[src/rtl/fifo_drain_reader_pkg.sv]
// Shared definitions for the FIFO drain reader: default data width and the
// occupancy encoding of its two-entry output buffer.
package fifo_drain_reader_pkg;

    localparam int DEFAULT_WIDTH = 32;

    // The encoding doubles as the occupancy count presented to the consumer.
    typedef enum logic [1:0] {
        ST_EMPTY = 2'd0,
        ST_ONE   = 2'd1,
        ST_FULL2 = 2'd2
    } drainState_e;

    function automatic drainState_e advanceState(input drainState_e cur);
        case (cur)
            ST_EMPTY: return ST_ONE;
            ST_ONE:   return ST_FULL2;
            default:  return cur;
        endcase
    endfunction

    function automatic drainState_e retreatState(input drainState_e cur);
        case (cur)
            ST_FULL2: return ST_ONE;
            ST_ONE:   return ST_EMPTY;
            default:  return cur;
        endcase
    endfunction

endpackage

[src/rtl/fifo_drain_reader_if.sv]
// Handshake bundle between the upstream FIFO, the drain reader and its consumer.
interface fifo_drain_reader_if
    import fifo_drain_reader_pkg::*;
#(
    parameter int WIDTH = DEFAULT_WIDTH
) ();

    logic             fifo_empty;
    logic [WIDTH-1:0] fifo_dout;
    logic             fifo_r_en;
    logic             flush;
    logic             out_valid;
    logic [WIDTH-1:0] out_data;
    logic             out_ready;
    logic [1:0]       count;

    modport master (
        input  fifo_empty, fifo_dout, flush, out_ready,
        output fifo_r_en, out_valid, out_data, count
    );

    modport slave (
        output fifo_empty, fifo_dout, flush, out_ready,
        input  fifo_r_en, out_valid, out_data, count
    );

endinterface

[src/rtl/fifo_drain_reader_dispatch_skid.sv]
// Two-slot data store with head/tail select; occupancy is tracked by the parent,
// so this block only steers writes and exposes the oldest slot.
module dispatch_skid
    import fifo_drain_reader_pkg::*;
#(
    parameter int WIDTH = DEFAULT_WIDTH
) (
    input  logic             clk,
    input  logic             reset,
    input  logic             i_push,
    input  logic             i_pop,
    input  logic             i_flush,
    input  logic [WIDTH-1:0] i_din,
    output logic [WIDTH-1:0] o_head
);

    logic [WIDTH-1:0] r_slot0;
    logic [WIDTH-1:0] r_slot1;
    logic             r_head;
    logic             r_tail;

    // When full, push and pop target the same slot; the old value is read out
    // before the write lands, so the overwrite is safe.
    always_ff @(posedge clk or posedge reset) begin
        if (reset) begin
            r_slot0 <= '0;
            r_slot1 <= '0;
            r_head  <= 1'b0;
            r_tail  <= 1'b0;
        end else if (i_flush) begin
            r_head  <= 1'b0;
            r_tail  <= 1'b0;
        end else begin
            if (i_push) begin
                if (r_tail) begin
                    r_slot1 <= i_din;
                end else begin
                    r_slot0 <= i_din;
                end
                r_tail <= ~r_tail;
            end
            if (i_pop) begin
                r_head <= ~r_head;
            end
        end
    end

    assign o_head = r_head ? r_slot1 : r_slot0;

endmodule

[src/rtl/fifo_drain_reader.sv]
// Drains an asynchronous-read FIFO into a registered two-entry buffer that
// presents a valid/ready stream; flush discards everything buffered.
module fifo_drain_reader
    import fifo_drain_reader_pkg::*;
#(
    parameter int WIDTH = DEFAULT_WIDTH
) (
    input  logic                clk,
    input  logic                reset,
    fifo_drain_reader_if.master bus
);

    drainState_e      r_state;
    drainState_e      w_nextState;
    logic             w_push;
    logic             w_pop;
    logic [WIDTH-1:0] w_head;

    assign w_pop = bus.out_valid & bus.out_ready;

    always_ff @(posedge clk or posedge reset) begin
        if (reset) begin
            r_state <= ST_EMPTY;
        end else begin
            r_state <= w_nextState;
        end
    end

    // A full buffer may still pull from the FIFO when the consumer frees a slot
    // in the same cycle.
    always_comb begin
        w_push      = 1'b0;
        w_nextState = r_state;
        w_push = !bus.fifo_empty && !bus.flush && !reset
                 && ((r_state != ST_FULL2) || w_pop);
        if (bus.flush) begin
            w_nextState = ST_EMPTY;
        end else begin
            case ({w_push, w_pop})
                2'b10:   w_nextState = advanceState(r_state);
                2'b01:   w_nextState = retreatState(r_state);
                default: w_nextState = r_state;
            endcase
        end
    end

    dispatch_skid #(
        .WIDTH (WIDTH)
    ) u_skid (
        .clk     (clk),
        .reset   (reset),
        .i_push  (w_push),
        .i_pop   (w_pop),
        .i_flush (bus.flush),
        .i_din   (bus.fifo_dout),
        .o_head  (w_head)
    );

    assign bus.fifo_r_en = w_push;
    assign bus.out_valid = (r_state != ST_EMPTY);
    assign bus.out_data  = w_head;
    assign bus.count     = r_state;

endmodule

[src/flat_wrapper.sv]
// flat-port wrapper written by rule: the top's interface ports become plain ports
module fifo_drain_reader_flat import fifo_drain_reader_pkg::*;
#(
    parameter int WIDTH = DEFAULT_WIDTH
)
  (clk, reset, bus_fifo_empty, bus_fifo_dout, bus_flush, bus_out_ready, bus_fifo_r_en, bus_out_valid, bus_out_data, bus_count);
  fifo_drain_reader_if #(.WIDTH(WIDTH)) bus_i ();
  input  logic clk;
  input  logic reset;
  input wire logic [$bits(bus_i.fifo_empty)-1:0] bus_fifo_empty;
  input wire logic [$bits(bus_i.fifo_dout)-1:0] bus_fifo_dout;
  input wire logic [$bits(bus_i.flush)-1:0] bus_flush;
  input wire logic [$bits(bus_i.out_ready)-1:0] bus_out_ready;
  output wire logic [$bits(bus_i.fifo_r_en)-1:0] bus_fifo_r_en;
  output wire logic [$bits(bus_i.out_valid)-1:0] bus_out_valid;
  output wire logic [$bits(bus_i.out_data)-1:0] bus_out_data;
  output wire logic [$bits(bus_i.count)-1:0] bus_count;
  assign bus_i.fifo_empty = bus_fifo_empty;
  assign bus_i.fifo_dout = bus_fifo_dout;
  assign bus_i.flush = bus_flush;
  assign bus_i.out_ready = bus_out_ready;
  assign bus_fifo_r_en = bus_i.fifo_r_en;
  assign bus_out_valid = bus_i.out_valid;
  assign bus_out_data = bus_i.out_data;
  assign bus_count = bus_i.count;
  fifo_drain_reader #(.WIDTH(WIDTH)) u_core (.clk(clk), .reset(reset), .bus(bus_i));
endmodule
[config.mk]
export PLATFORM = asap7
export DESIGN_NAME = fifo_drain_reader_flat
export DESIGN_NICKNAME = d
export VERILOG_FILES = /design/src/rtl/fifo_drain_reader_pkg.sv /design/src/rtl/fifo_drain_reader_if.sv /design/src/rtl/fifo_drain_reader_dispatch_skid.sv /design/src/rtl/fifo_drain_reader.sv /design/src/flat_wrapper.sv
export SDC_FILE = /design/constraint.sdc
export NUM_CORES = 1
export LEC_CHECK = 0
export BUFFER_PORTS_ARGS = -buffer_cell BUFx3_ASAP7_75t_R
export CORE_UTILIZATION = 40
export CORNER = BC
export DETAILED_ROUTE_END_ITERATION = 8
export PLACE_DENSITY = 0.74
export SYNTH_ARGS = -nofsm -noshare
export SYNTH_HDL_FRONTEND = slang
export SYNTH_SLANG_ARGS = --single-unit
[constraint.sdc]
# times in ps, capacitances in fF
create_clock -name clk -period 310 [get_ports clk]
set_input_delay 0 -clock clk [delete_from_list [all_inputs] [get_ports clk]]
set_output_delay 0 -clock clk [all_outputs]
set_load 5 [all_outputs]
# == After elaboration in Yosys (flattened, before gate mapping) ==
# Cells that the tools add are included.
# totals
regBits,68
input_bits,37
output_inout_bits,36
wordCells,40
# classes
n_eq_ne,7
mux,9
n_bitwise,4
n_reduce_logical,15
# ops
op,n
$mux W32,1
$pmux W2 S2,3
$reduce_and A3 Y1,3
$reduce_bool A2 Y1,3
$eq A2 B1 Y1 const B,2
$eq A2 B2 Y1 const B,2
$mux W1,4
$ne A4 B3 Y1 const B,1
$ne A4 B4 Y1 const B,1
$logic_and A1 B1 Y1,3
$logic_not A1 Y1,3
$not A1 Y1,3
$reduce_bool A3 Y1,1
$logic_not A2 Y1,1
$mux W2,1
$ne A2 B2 Y1 const B,1
$and A1 B1 Y1,1
$logic_or A1 B1 Y1,1

# == Logic depth before layout (Yosys ltp) ==
# Gate-level depths: netlist (run 1).
# logic_depth
depth_word,7
depth_mapped,7
ltp_nobuf,4

# == Modules after synthesis ==
# Synthesis (run 1) repeated with hierarchy kept, for this count alone.
# unflattened
hier_cells,389
area_unflattened_um2,54.033
# modules_own_cells
mod,instances,cells_per_inst,area_per_inst_um2,seq_area_each_um2
dispatch_skid,1,367,51.613,25.019
fifo_drain_reader,1,22,2.420,0.758

# == Worst setup path before layout (run 1) ==
# No wires, ideal clock.
# synth_timing
path_type,reg2reg
start,"register u_core.r_state[0], in the netlist u_core.bus.count[0]"
end,register u_core.u_skid.r_slot0[0]
setup_time_ps,14.6
t_arrival_ps,167.5
required_ps,295.4
setup_slack_ps,127.9
stages_incl_launch_ff,6
n_path_buf,1
period_less_slack_ps,182.1
path_cell_list,DFFASRHQNx1 > INVx2 > OA31x2 > BUFx3 > AO21x1 > OA21x2
# synth_between
elab_chain_cells,5
elab_cells_between_ends,6
classes_between,eq/ne (1); bitwise (1); reduce/logical (4)
# synth_rtl
item,line,rtl
from (decl),fifo_drain_reader.sv:13,drainState_e r_state;
from (signal assigned),fifo_drain_reader.sv:25,r_state <= w_nextState;
$reduce_bool A2 Y1,fifo_drain_reader.sv:60,assign bus.out_valid = (r_state != ST_EMPTY);
$and A1 B1 Y1,fifo_drain_reader.sv:19,assign w_pop = bus.out_valid & bus.out_ready;
$logic_or A1 B1 Y1 (*),fifo_drain_reader.sv:35,&& ((r_state != ST_FULL2) || w_pop);
$logic_and A1 B1 Y1 (*),fifo_drain_reader.sv:35,
named net bus_fifo_r_en,flat_wrapper.sv:14,output wire logic [$bits(bus_i.fifo_r_en)-1:0] bus_fifo_r_en;
$reduce_and A3 Y1 (no source line) (*),-,
to (signal assigned),fifo_drain_reader_dispatch_skid.sv:38,r_slot0 <= i_din;
to (decl),fifo_drain_reader_dispatch_skid.sv:17,logic [WIDTH-1:0] r_slot0;
# The timed path passes the listed nets; every way through them passes the cells marked *.
# A chain may end at the register's enable or synchronous reset.

# == Worst setup path in the final report (run 1) ==
# layout_timing
start,register u_core.u_skid.r_head
end,output port bus_out_data[27]
# layout_between
elab_chain_cells,1
# layout_rtl
item,line,rtl
from (decl),fifo_drain_reader_dispatch_skid.sv:19,logic r_head;
from (signal assigned),fifo_drain_reader_dispatch_skid.sv:43,r_head <= ~r_head;
$mux W32,fifo_drain_reader_dispatch_skid.sv:48,assign o_head = r_head ? r_slot1 : r_slot0;
to (decl),flat_wrapper.sv:16,output wire logic [$bits(bus_i.out_data)-1:0] bus_out_data;
# No other way between the ends.

==> metrics.md, run 1 <==
| Metric | Value |
|---|---|
| Post-route ant nets | 0 |
| Final count of negative-setup-slack endpoints | 0 |
| Vias per inst | 5.585 |
| Placed instance area | a little over 60 sq um |
| Routability cong. | 0.5146 |
| HPWL Detailed | 647.5 um |
| Total clock sinks | 68 |
| CORE AREA | roughly 130 sq um |
| Min-Delay Path Depth | 5 |
| Reg-to-reg endpoint | u_core.u_skid.r_slot1[21]$_DFFE_PP0P_ |
| Congestion Overflow GR | 0 |
| Drt wl/cell | 1.449 um |
| Net switching power | 0.3791 mW |
| Clk Latency, worst-skew pair | 46 ps |
| Clk_skew | 2.530 ps |
| Cts bufs inserted | 9 |
| Die Ht | 13.45 um |
| Final instance area | 74.05 sq um |
| Area Growth Syn to Fin | 41.24% |
| Reg power frac | 0.395 |
| Internal Power | 0.7565 mW |
| Number of I/O port buffers | 72 |
| Yosys warning total | 1 |
| Final period demand of the worst path | ~230 ps |
| Min-Delay Path Class | in2reg |
| CTS Root Cell | BUFx4 |
| DRT Pass-1 Iters | 3 |
| Vias | 4144 |
| Final core occ | 0.5731 |
| Comb pwr share | 0.409 |
| Largest net degree at the start of global routing | between 60 and 70 |
| Die Wd | 13.45 um |
| Initial Util | 0.4058 |
| Clock power share | 0.196 |
| Worst-margin pin slew | 220.0 ps |
| Die area | 180.8 sq um |
| Max FO, Critical Path | 34 |
| Nets | 690 |
| Clock transition at the registers of the reported paths | 18 ps |
| Rel. slew slack | 0.3126 |
| Setup WS post-layout | between 70 and 80 ps |
| DRT iter0 DRCs | 100 |
| Residual DRC | 0 |
| Num rows | 42 |
| Worst slack at placement | 118.5 ps |
| Critical Path RT | 310 ps |
| Sequential area share after synthesis | 0.4917 |
| Reg2reg path depth | 5 |
| Ant diodes | 0 |
| Hold path start | bus_fifo_dout[10] |
| # IOs | 73 |
| Final Hold Vio Count | 0 |
| CP endpoint kind | output pin |
| CTS tree | built |
| PwrDens | between 15000 and 20000 mW/mm^2 |
| Switching portion of total power | 0.3338 |
| Fraction of layout cells with a size suffix above 1 | 0.5258 |
| Synth Instances | 376 |
| Crit path kind | reg2out |
| Gr usage total | 0.07596 |
| Final Max Slew Viols | 0 |
| Reg2reg setup slack | 97 ps |
| Startpoint types | flip-flop |
| CTS Buffer Depth | 2 |
| Post-cts sizing count | 0 |
| Mapped cell area | 52.43 sq um |
| Fin Setup TNS | 0 ps |
| RSZ-0062 raised after global routing | no |
| Achievable clock frequency | about 4300 MHz |
| Period utilization | 0.7544 |
| Worst hold endpoint | u_core.u_skid.r_slot1[10]$_DFFE_PP0P_ |
| Post-CTS Setup Bufs | 0 |
| Leakage | 38.61 nW |
| First-pass GRT wire length | 1773 um |
| R2r startpoint | u_core.bus.count[1]$_DFFE_PP0P_ |
| Post-synthesis cell type count | 26 |
| Vias in the first global route | between 4000 and 5000 |
| Outcome | finished, final reports clean |
| WP data arrival | roughly 230 ps |
| Max Cap Viol | 0 |
| H-tree Lvls | 3 |
| Mean post-synth cell area | about 0.14 sq um |
| Worst vdd ir | 0.004335 V |
| Number of synthesized register bits | 68 |
| Routed WL | between 1000 and 1500 um |
## cell families (layout without fill, tap and decap cells)
| family | count (synthesis) | count (layout) | share of synthesized area |
|---|---|---|---|
| AOI/OAI and AO/OA | 136 | 136 | 0.2611 |
| xor gates and xnor gates | 1 | 1 | 0.003059 |
| buffers and inverters | 94 | 309 | 0.1123 |
| DFF | 68 | 68 | 0.4917 |
| other | 1 | 68 | 0.0008343 |
| and+or+nand+nor | 76 | 76 | 0.1310 |
## sequential cells by signal, summed over array words and instances (netlist names)
signal / flops
u_core.u_skid.r_slot1: 32
u_core.bus.count: 2
u_core.u_skid.r_slot0: 32
u_core.u_skid.r_tail: 1
u_core.u_skid.r_head: 1
## power groups by stage
stage	logic [mW]	registers (mW)	clock network, mW
5_1_grt	0.485	0.453	0.236
4_1_cts	0.456	0.449	0.225
3_3_place_gp	0.395	0.456	0
2_1_floorplan	0.317	0.451	0
6_report	0.465	0.448	0.222
3_5_place_dp	0.398	0.457	0
## cell usage in the layout (no fill, tap or decap)
| cell | count |
|---|---|
| AND2x2 | 1 |
| AND3x1 | 1 |
| AO21x1 | 34 |
| AO31x2 | 1 |
| AOI21x1 | 1 |
| BUFx2 | 146 |
| BUFx3 | 77 |
| BUFx4 | 9 |
| BUFx6f | 1 |
| BUFx8 | 1 |
| DFFASRHQNx1 | 68 |
| INVx1 | 67 |
| INVx2 | 2 |
| INVx3 | 5 |
| INVx5 | 1 |
| NAND2x1 | 66 |
| NAND2x2 | 1 |
| NAND3x1 | 1 |
| NOR2x1 | 2 |
| NOR3x1 | 1 |
| OA211x2 | 1 |
| OA21x2 | 96 |
| OA31x2 | 1 |
| OAI21x1 | 2 |
| OR2x2 | 2 |
| OR4x1 | 1 |
| TIEHIx1 | 68 |
| XNOR2x2 | 1 |
## critical path: stages (launching register included)
cell and delay, ps:
DFFASRHQNx1 77, BUFx3 50, NAND2x1 20, OA21x2 19
BUFx3 17
## metal layers
layer  wire length [um]  global-route usage  share of wire
M2                  384              0.1518           0.36
M3                  560              0.1648           0.52
M4                   85             0.02485          0.079
M5                   45             0.02854          0.042
M6                    0                   0              0
M7                    0                   0              0
## through the flow
| step | instances | hold slack [ps] | total power, mW |
|---|---|---|---|
| CTS | 716 | -34.24 | 1.131 |
| finish | 742 | 2.236 | 1.136 |
| detailed placement | 580 | 11.37 | 0.8546 |
| global route | 742 | 0.2539 | 1.174 |
| floorplan | 443 | 4.883 | 0.7682 |
| global placement | 580 | 11.22 | 0.8503 |
## cells in the mapped netlist, drive strengths merged
library cell	n	area, sq um
OA21	96	9.798
INV	69	3.033
DFFASRHQN	68	25.78
NAND2	67	5.919
AO21	34	2.974
BUF	25	2.858
NOR2	2	0.1750
OAI21	2	0.2333
OR2	2	0.1750
AND2	1	0.08748
AND3	1	0.08748
AO31	1	0.2333
AOI21	1	0.1166
NAND3	1	0.1604
NOR3	1	0.1604
OA211	1	0.1166
OA31	1	0.2187
OR4	1	0.1021
TIEHI	1	0.04374
XNOR2	1	0.1604
## layout make-up
class,instances,area (sq um)
repair buffers,224,17.53
tie cells,68,2.974
well taps,84,2.449
clock inverters,6,0.4666
flip-flops and latches,68,25.78
inverters,69,3.047
fillers,691,55.16
multi-input cells,213,20.72
clock buffers,10,1.094
## timing repair
action | 4_1_cts | 5_1_grt
hold buffers | 120 | 26
setup endpoints to repair | 0 | 0
endpoints found under the hold margin | 68 | 19
## worst max-delay path by stage
| stage | from | endpoint | cells after the start |
|---|---|---|---|
| after global placement | u_core.u_skid.r_tail$_DFFE_PP0P_ | u_core.u_skid.r_slot0[10]$_DFFE_PP0P_ | 3 |
| final | u_core.u_skid.r_head$_DFFE_PP0P_ | bus_out_data[27] | 4 |
| after floorplan | u_core.bus.count[0]$_DFFE_PP0P_ | u_core.u_skid.r_slot0[0]$_DFFE_PP0P_ | 5 |
| after global routing | u_core.u_skid.r_head$_DFFE_PP0P_ | bus_out_data[27] | 4 |
| after CTS | u_core.u_skid.r_head$_DFFE_PP0P_ | bus_out_data[27] | 4 |
| after detailed placement | u_core.bus.count[0]$_DFFE_PP0P_ | u_core.u_skid.r_slot0[22]$_DFFE_PP0P_ | 5 |
Power figures use the tool's default switching activity.
==> run 2: changes to the inputs <==
- PLACE_DENSITY: 0.74 -> 0.76
- clock period: 310 -> 195 ps (I/O delays scaled with it)
==> run 2 against run 1 <==
  * The flow now finishes with violations (negative setup slack)
  * Total power up 59%
  * Clock power up 57%
  * Sequential share of layout area down 0.33 points
  * Setup slack worse by 77 ps
  * Core utilization up 0.54 points
  * Critical path type is now reg2reg
==> metrics.md, run 2 (synthesis results as in run 1) <==
| Metric | Value |
|---|---|
| Outcome | finished with violations (was finished, final reports clean) |
| Failing checks | negative setup slack |
| Critical Path RT | 228 ps (was 310 ps) |
| M3 usage | 0.1616 (was 0.1648) |
| CP max-delay cell | DFFASRHQNx1 (unchanged) |
| Die area | 180.8 sq um (unchanged) |
| Die Wd | 13.45 um (unchanged) |
| Hold path start | bus_fifo_dout[18] (was bus_fifo_dout[10]) |
| CP peak stage delay | 52 ps (was 77 ps) |
| Post-route ant nets | 0 (unchanged) |
| Total clock sinks | 68 (unchanged) |
| Worst vdd ir | 0.006897 V (was 0.004335 V) |
| CP endpoint kind | flip-flop (was output pin) |
| Worst path bufs/invs | 2 (unchanged) |
| Clk_skew | 2.854 ps (was 2.530 ps) |
| First-pass GRT wire length | 1787 um (was 1773 um) |
| Fraction of layout cells with a size suffix above 1 | 0.5302 (was 0.5258) |
| DRT Pass-1 Iters | 4 (was 3) |
| CTS Buffer Depth | 2 (unchanged) |
| Vias in the first global route | 4102 (was 4066) |
| Clk Latency, worst-skew pair | 46 ps (about the same) |
| R2r startpoint | u_core.u_skid.r_tail$_DFFE_PP0P_ (was u_core.bus.count[1]$_DFFE_PP0P_) |
| Num rows | 42 (unchanged) |
| HPWL Detailed | 689.7 um (was 647.5 um) |
| Vias per inst | 5.634 (was 5.585) |
| Gr usage total | 0.07522 (was 0.07596) |
| Final hold slack | 1.289 ps (was 2.236 ps) |
| Placed instance area | 62.46 sq um (was 61.85 sq um) |
| Max FO, Critical Path | 30 (was 34) |
| # IOs | 73 (unchanged) |
| Grt M4 use | 0.02751 (was 0.02485) |
| Nets | 694 (was 690) |
| Crit path cell chain | OR4x1 > AO31x2 > BUFx6f > NAND2x1 > OA21x2 > BUFx2 (was BUFx3 > NAND2x1 > OA21x2 > BUFx3) |
| Period utilization | 1.004 |
| Routability cong. | 0.5200 (was 0.5146) |
| Ant diodes | 0 (unchanged) |
| Clock transition at the registers of the reported paths | 19 ps (was 18 ps) |
| RSZ-0062 raised after global routing | yes (was no) |
| Largest net degree at the start of global routing | 50 (was 69) |
| Congestion Overflow GR | 0 (unchanged) |
| Final Max Slew Viols | 0 (unchanged) |
| DP Cell Count | 585 (was 580) |
| Cts bufs inserted | 9 (unchanged) |
| Final Hold Vio Count | 0 (unchanged) |
| Final count of negative-setup-slack endpoints | 1 (was 0) |
| Setup WS post-layout | -0.8093 ps (was 76.15 ps) |
| Final instance area | 74.75 sq um (was 74.05 sq um) |
| Most common cell after layout, fill and taps aside | BUFx2 (unchanged) |
| DRT iter0 DRCs | 90 (was 100) |
| Rel. slew slack | 0.7867 (was 0.3126) |
| Routed WL | 1067 um (was 1075 um) |
| Final period demand of the worst path | 195.8 ps |
| CORE AREA | 129.2 sq um (unchanged) |
| Most frequent cells in the layout | 141 x BUFx2, 96 x OA21x2, 80 x BUFx3, 68 x DFFASRHQNx1, 68 x TIEHIx1 (was 146 x BUFx2, 96 x OA21x2, 77 x BUFx3, 68 x DFFASRHQNx1, 68 x TIEHIx1) |
| Worst slack at placement | 22.01 ps (was 118.5 ps) |
| Leakage | 39.80 nW (was 38.61 nW) |
| Fin Setup TNS | -0.8093 ps (was 0 ps) |
| Drt wl/cell | 1.430 um (was 1.449 um) |
| Top delay family on crit path | flip-flops (unchanged) |
| Area Growth Syn to Fin | 42.57% (was 41.24%) |
| M2 Resource Use GR | 0.1572 (was 0.1518) |
| Startpoint types | flip-flop (unchanged) |
| Worst Setup SP | u_core.u_skid.r_tail$_DFFE_PP0P_ (was u_core.u_skid.r_head$_DFFE_PP0P_) |
| Max Cap Viol | 0 (unchanged) |
| CTS tree | built (unchanged) |
| Crit path kind | reg2reg (was reg2out) |
| Initial Util | 0.4058 (unchanged) |
| Number of I/O port buffers | 72 (unchanged) |
| H-tree Lvls | 3 (unchanged) |
| PwrDens | 24170 mW/mm^2 (was 15340 mW/mm^2) |
| Vias | 4203 (was 4144) |
| Filler cell count | 688 (was 691) |
| Worst-margin pin slew | 68.27 ps (was 220.0 ps) |
| WP data arrival | 229 ps (was 234 ps) |
| GR peak layer | M3 (unchanged) |
| CTS Root Cell | BUFx4 (unchanged) |
| Die Ht | 13.45 um (unchanged) |
| Final Non-Filler Cells | 746 (was 742) |
| Achievable clock frequency | 5107 MHz |
| Residual DRC | 0 (unchanged) |
| Min-Delay Path Class | in2reg (unchanged) |
## run 2: changes by cell type in the layout (fill, tap and decap cells not counted), sizes merged
cell	before	now
INV	75	76
BUF	234	237
## run 2: power by group
group          internal (mW)  switching (mW)  leakage [nW]  total [mW]
clock network          0.133           0.214          1.13       0.348
registers              0.628          0.0827          8.38       0.710
logic                  0.428           0.321          30.3       0.749
total                   1.19           0.618          39.8        1.81
## run 2: metrics by stage
step | utilization | total power [mW]
6_report | 0.5785 | 1.807
4_1_cts | 0.5645 | 1.794
3_5_place_dp | 0.4834 | 1.361
3_3_place_gp | 0.4834 | 1.355
2_1_floorplan | - | 1.221
5_1_grt | 0.5785 | 1.865
## run 2: per-layer routing
layer,wire (um),share of wire
M2,368,0.34
M3,558,0.52
M4,108,0.10
M5,31,0.029
M6,0,0
M7,0,0
## run 2: what timing repair did
action                                 in CTS  in global routing
hold buffers                              123                 18
resized for setup                           0                  3
pin swaps                                   1                  1
setup endpoints to repair                   1                 24
gates cloned                                0                  0
endpoints found under the hold margin      87                 29
setup buffers                               0                  4
## run 2: path summary, 6_finish.rpt
check	end	slack, ps	depth (start not counted)
worst max-delay path	u_core.u_skid.r_slot1[10]$_DFFE_PP0P_	-0.8	6
worst min-delay path	u_core.u_skid.r_slot0[18]$_DFFE_PP0P_	1	5
worst max register to register	u_core.u_skid.r_slot1[10]$_DFFE_PP0P_	-0.8	6
worst min register to register	u_core.u_skid.r_slot1[7]$_DFFE_PP0P_	49	2
max in group asynchronous	u_core.u_skid.r_slot0[5]$_DFFE_PP0P_	166	5
min in group asynchronous	u_core.u_skid.r_slot1[17]$_DFFE_PP0P_	4	5
## run 2: layout make-up
cell class              count  area, sq um  area share
clock inverters             7       0.5978    0.007997
multi-input cells         213        20.78      0.2779
inverters                  69        3.047     0.04076
flip-flops and latches     68        25.78      0.3448
repair buffers            228        18.21      0.2436
tie cells                  68        2.974     0.03979
well taps                  84        2.449     0.03277
clock buffers               9       0.9185     0.01229
## run 2: tightest hold or removal path, cell delays in order
cell and delay, ps:
BUFx2 10, BUFx2 12, BUFx3 11, BUFx2 13, OA21x2 16
==> run 3: changes to the inputs <==
- CORE_UTILIZATION: 40 -> 51
- PLACE_DENSITY: 0.76 -> 0.9
==> run 3 against run 2 <==
  * The run still ends with negative setup slack unresolved
  * Routed wire length grew 13%
  * Clock power down 5%
  * First-iteration DRC count shrank 32%
  * Count of clock-buffer cells in the layout increased by 2
==> metrics.md, run 3 (synthesis results as in run 1) <==
| Metric | Value |
|---|---|
| Clk Latency, worst-skew pair | 46 ps (about the same) |
| Largest net degree at the start of global routing | 51 (was 50) |
| Final count of negative-setup-slack endpoints | 13 (was 1) |
| Period utilization | 1.068 (was 1.004) |
| # IOs | 73 (unchanged) |
| Gr usage total | 0.09670 (was 0.07522) |
| M2 wire length | 399 um (was 368 um) |
| Initial Util | 0.5197 (was 0.4058) |
| Max Cap Viol | 0 (unchanged) |
| Final Non-Filler Cells | 757 (was 746) |
| Critical Path RT | 195 ps (was 228 ps) |
| Rel. slew slack | 0.7029 (was 0.7867) |
| Leakage | 40.85 nW (was 39.80 nW) |
| Startpoint types | flip-flop (unchanged) |
| Most common cell after layout, fill and taps aside | BUFx2 (unchanged) |
| Nets | 715 (was 694) |
| Final hold slack | 2.007 ps (was 1.289 ps) |
| Final Max Slew Viols | 0 (unchanged) |
| CTS Root Cell | BUFx2 (was BUFx4) |
| Total clock sinks | 68 (unchanged) |
| Worst path bufs/invs | 2 (unchanged) |
| Achievable clock frequency | 4803 MHz (was 5107 MHz) |
| HPWL Detailed | 693 um (was 689.7 um) |
| Grt M4 use | 0.02822 (was 0.02751) |
| M3 usage | 0.2065 (was 0.1616) |
| Cts bufs inserted | 9 (unchanged) |
| Max FO, Critical Path | 50 (was 30) |
| CP peak stage delay | 49 ps (was 52 ps) |
| Failing checks | negative setup slack (unchanged) |
| GR peak layer | M3 (unchanged) |
| CTS Buffer Depth | 2 (unchanged) |
| M2 Resource Use GR | 0.2046 (was 0.1572) |
| Congestion Overflow GR | 0 (unchanged) |
| DRT iter0 DRCs | 61 (was 90) |
| Crit path cell chain | BUFx10 > NAND2x1 > OA21x2 > BUFx3 (was OR4x1 > AO31x2 > BUFx6f > NAND2x1 > OA21x2 > BUFx2) |
| M3 wire len | 629 um (was 558 um) |
| Routed WL | 1209 um (was 1067 um) |
| Die Ht | 12.14 um (was 13.45 um) |
| CTS tree | built (unchanged) |
| Vias | 4511 (was 4203) |
| DRT Pass-1 Iters | 3 (was 4) |
| DP Cell Count | 576 (was 585) |
| Filler cell count | 412 (was 688) |
| Routability cong. | 0.5172 (was 0.5200) |
| CP max-delay cell | DFFASRHQNx1 (unchanged) |
| Overall Power | 1.793 mW (was 1.807 mW) |
| PwrDens | 23590 mW/mm^2 (was 24170 mW/mm^2) |
| First-pass GRT wire length | 1886 um (was 1787 um) |
| Final Hold Vio Count | 0 (unchanged) |
| Worst-margin pin slew | 95.06 ps (was 68.27 ps) |
| Worst vdd ir | 0.007864 V (was 0.006897 V) |
| Most frequent cells in the layout | 170 x BUFx2, 96 x OA21x2, 81 x BUFx3, 68 x DFFASRHQNx1, 68 x TIEHIx1 (was 141 x BUFx2, 96 x OA21x2, 80 x BUFx3, 68 x DFFASRHQNx1, 68 x TIEHIx1) |
| Crit path kind | reg2out (was reg2reg) |
| CORE AREA | 100.9 sq um (was 129.2 sq um) |
| WP data arrival | 208 ps (was 229 ps) |
| H-tree Lvls | 3 (unchanged) |
| Final period demand of the worst path | 208.2 ps (was 195.8 ps) |
| Drt wl/cell | 1.597 um (was 1.430 um) |
| Clk_skew | 3.564 ps (was 2.854 ps) |
| Top delay family on crit path | flip-flops (unchanged) |
| Clock transition at the registers of the reported paths | 27 ps (was 19 ps) |
| Post-route ant nets | 0 (unchanged) |
| Area Growth Syn to Fin | 44.94% (was 42.57%) |
| Die Wd | 12.14 um (was 13.45 um) |
| Number of I/O port buffers | 72 (unchanged) |
| Min-Delay Path Class | in2reg (unchanged) |
| Num rows | 37 (was 42) |
| Fraction of layout cells with a size suffix above 1 | 0.5447 (was 0.5302) |
| Residual DRC | 0 (unchanged) |
| Setup WS post-layout | -13.22 ps (was -0.8093 ps) |
| Vias per inst | 5.959 (was 5.634) |
| Vias in the first global route | 4152 (was 4102) |
| Die area | 147.4 sq um (was 180.8 sq um) |
| Outcome | finished with violations (unchanged) |
| CP endpoint kind | output pin (was flip-flop) |
| M4 routed WL | 127 um (was 108 um) |
| Ant diodes | 0 (unchanged) |
[run 3: cell types whose count changed in the layout (fill, tap and decap cells not counted)]
cell	previous run	this run
INVx3	4	2
BUFx10	0	1
BUFx4	11	1
BUFx2	141	170
BUFx6f	5	4
INVx5	3	1
BUFx8	0	2
BUFx3	80	81
INVx4	0	2
BUFx4f	0	1
[run 3: path summary, 6_finish.rpt]
path | startpoint | end | slack, ps | cells after the start
max | u_core.u_skid.r_head$_DFFE_PP0P_ | bus_out_data[15] | -13 | 4
min | bus_fifo_dout[5] | u_core.u_skid.r_slot1[5]$_DFFE_PP0P_ | 2 | 5
max reg2reg | u_core.bus.count[1]$_DFFE_PP0P_ | u_core.u_skid.r_slot1[25]$_DFFE_PP0P_ | 5 | 6
min reg2reg | u_core.u_skid.r_slot1[4]$_DFFE_PP0P_ | u_core.u_skid.r_slot1[4]$_DFFE_PP0P_ | 49 | 2
max in group asynchronous | reset | u_core.u_skid.r_slot0[18]$_DFFE_PP0P_ | 152 | 6
min in group asynchronous | reset | u_core.u_skid.r_slot1[10]$_DFFE_PP0P_ | 14 | 6
[run 3: per-stage QoR]
step	setup TNS (ps)	setup slack, ps	utilization	area (sq um)
2_1_floorplan	0	12.87	-	55.36
3_3_place_gp	0	17.95	0.6177	62.31
3_5_place_dp	0	16.98	0.6177	62.31
4_1_cts	0	3.429	0.7195	72.58
5_1_grt	-180.1	-18.40	0.7533	75.99
6_report	-110.0	-13.22	0.7533	75.99
[run 3: timing repair]
item,in CTS,in global routing
resized for setup,0,5
cloned,0,0
endpoints found under the setup margin,1,37
hold buffers,120,41
hold endpoints to repair,88,54
pin swaps,0,2
setup buffers,1,3
[run 3: worst min-delay path, stage by stage]
cell	delay, ps
BUFx2	10
BUFx2	12
BUFx3	11
BUFx2	13
OA21x2	16
[run 3: final cells by class]
class / instances / area [sq um] / share of cell area
flip-flops and latches: 68 / 25.78 / 0.3392
repair buffers: 249 / 19.83 / 0.2609
well taps: 74 / 2.158 / 0.02840
tie cells: 68 / 2.974 / 0.03914
clock buffers: 11 / 1.006 / 0.01324
inverters: 69 / 3.047 / 0.04010
clock inverters: 5 / 0.4228 / 0.005564
multi-input cells: 213 / 20.78 / 0.2734
[run 3: per-layer routing]
layer | up-vias | share of wire
M1 | 1716 | -
M3 | 327 | 0.52
M2 | 2416 | 0.33
M6 | 0 | 0
M4 | 52 | 0.11
M7 | - | 0
M5 | 0 | 0.043
[run 3: power breakdown]
group	total (mW)	switching [mW]	internal, mW
sequential	0.711	0.0850	0.626
combinational	0.752	0.328	0.424
clock	0.330	0.206	0.124
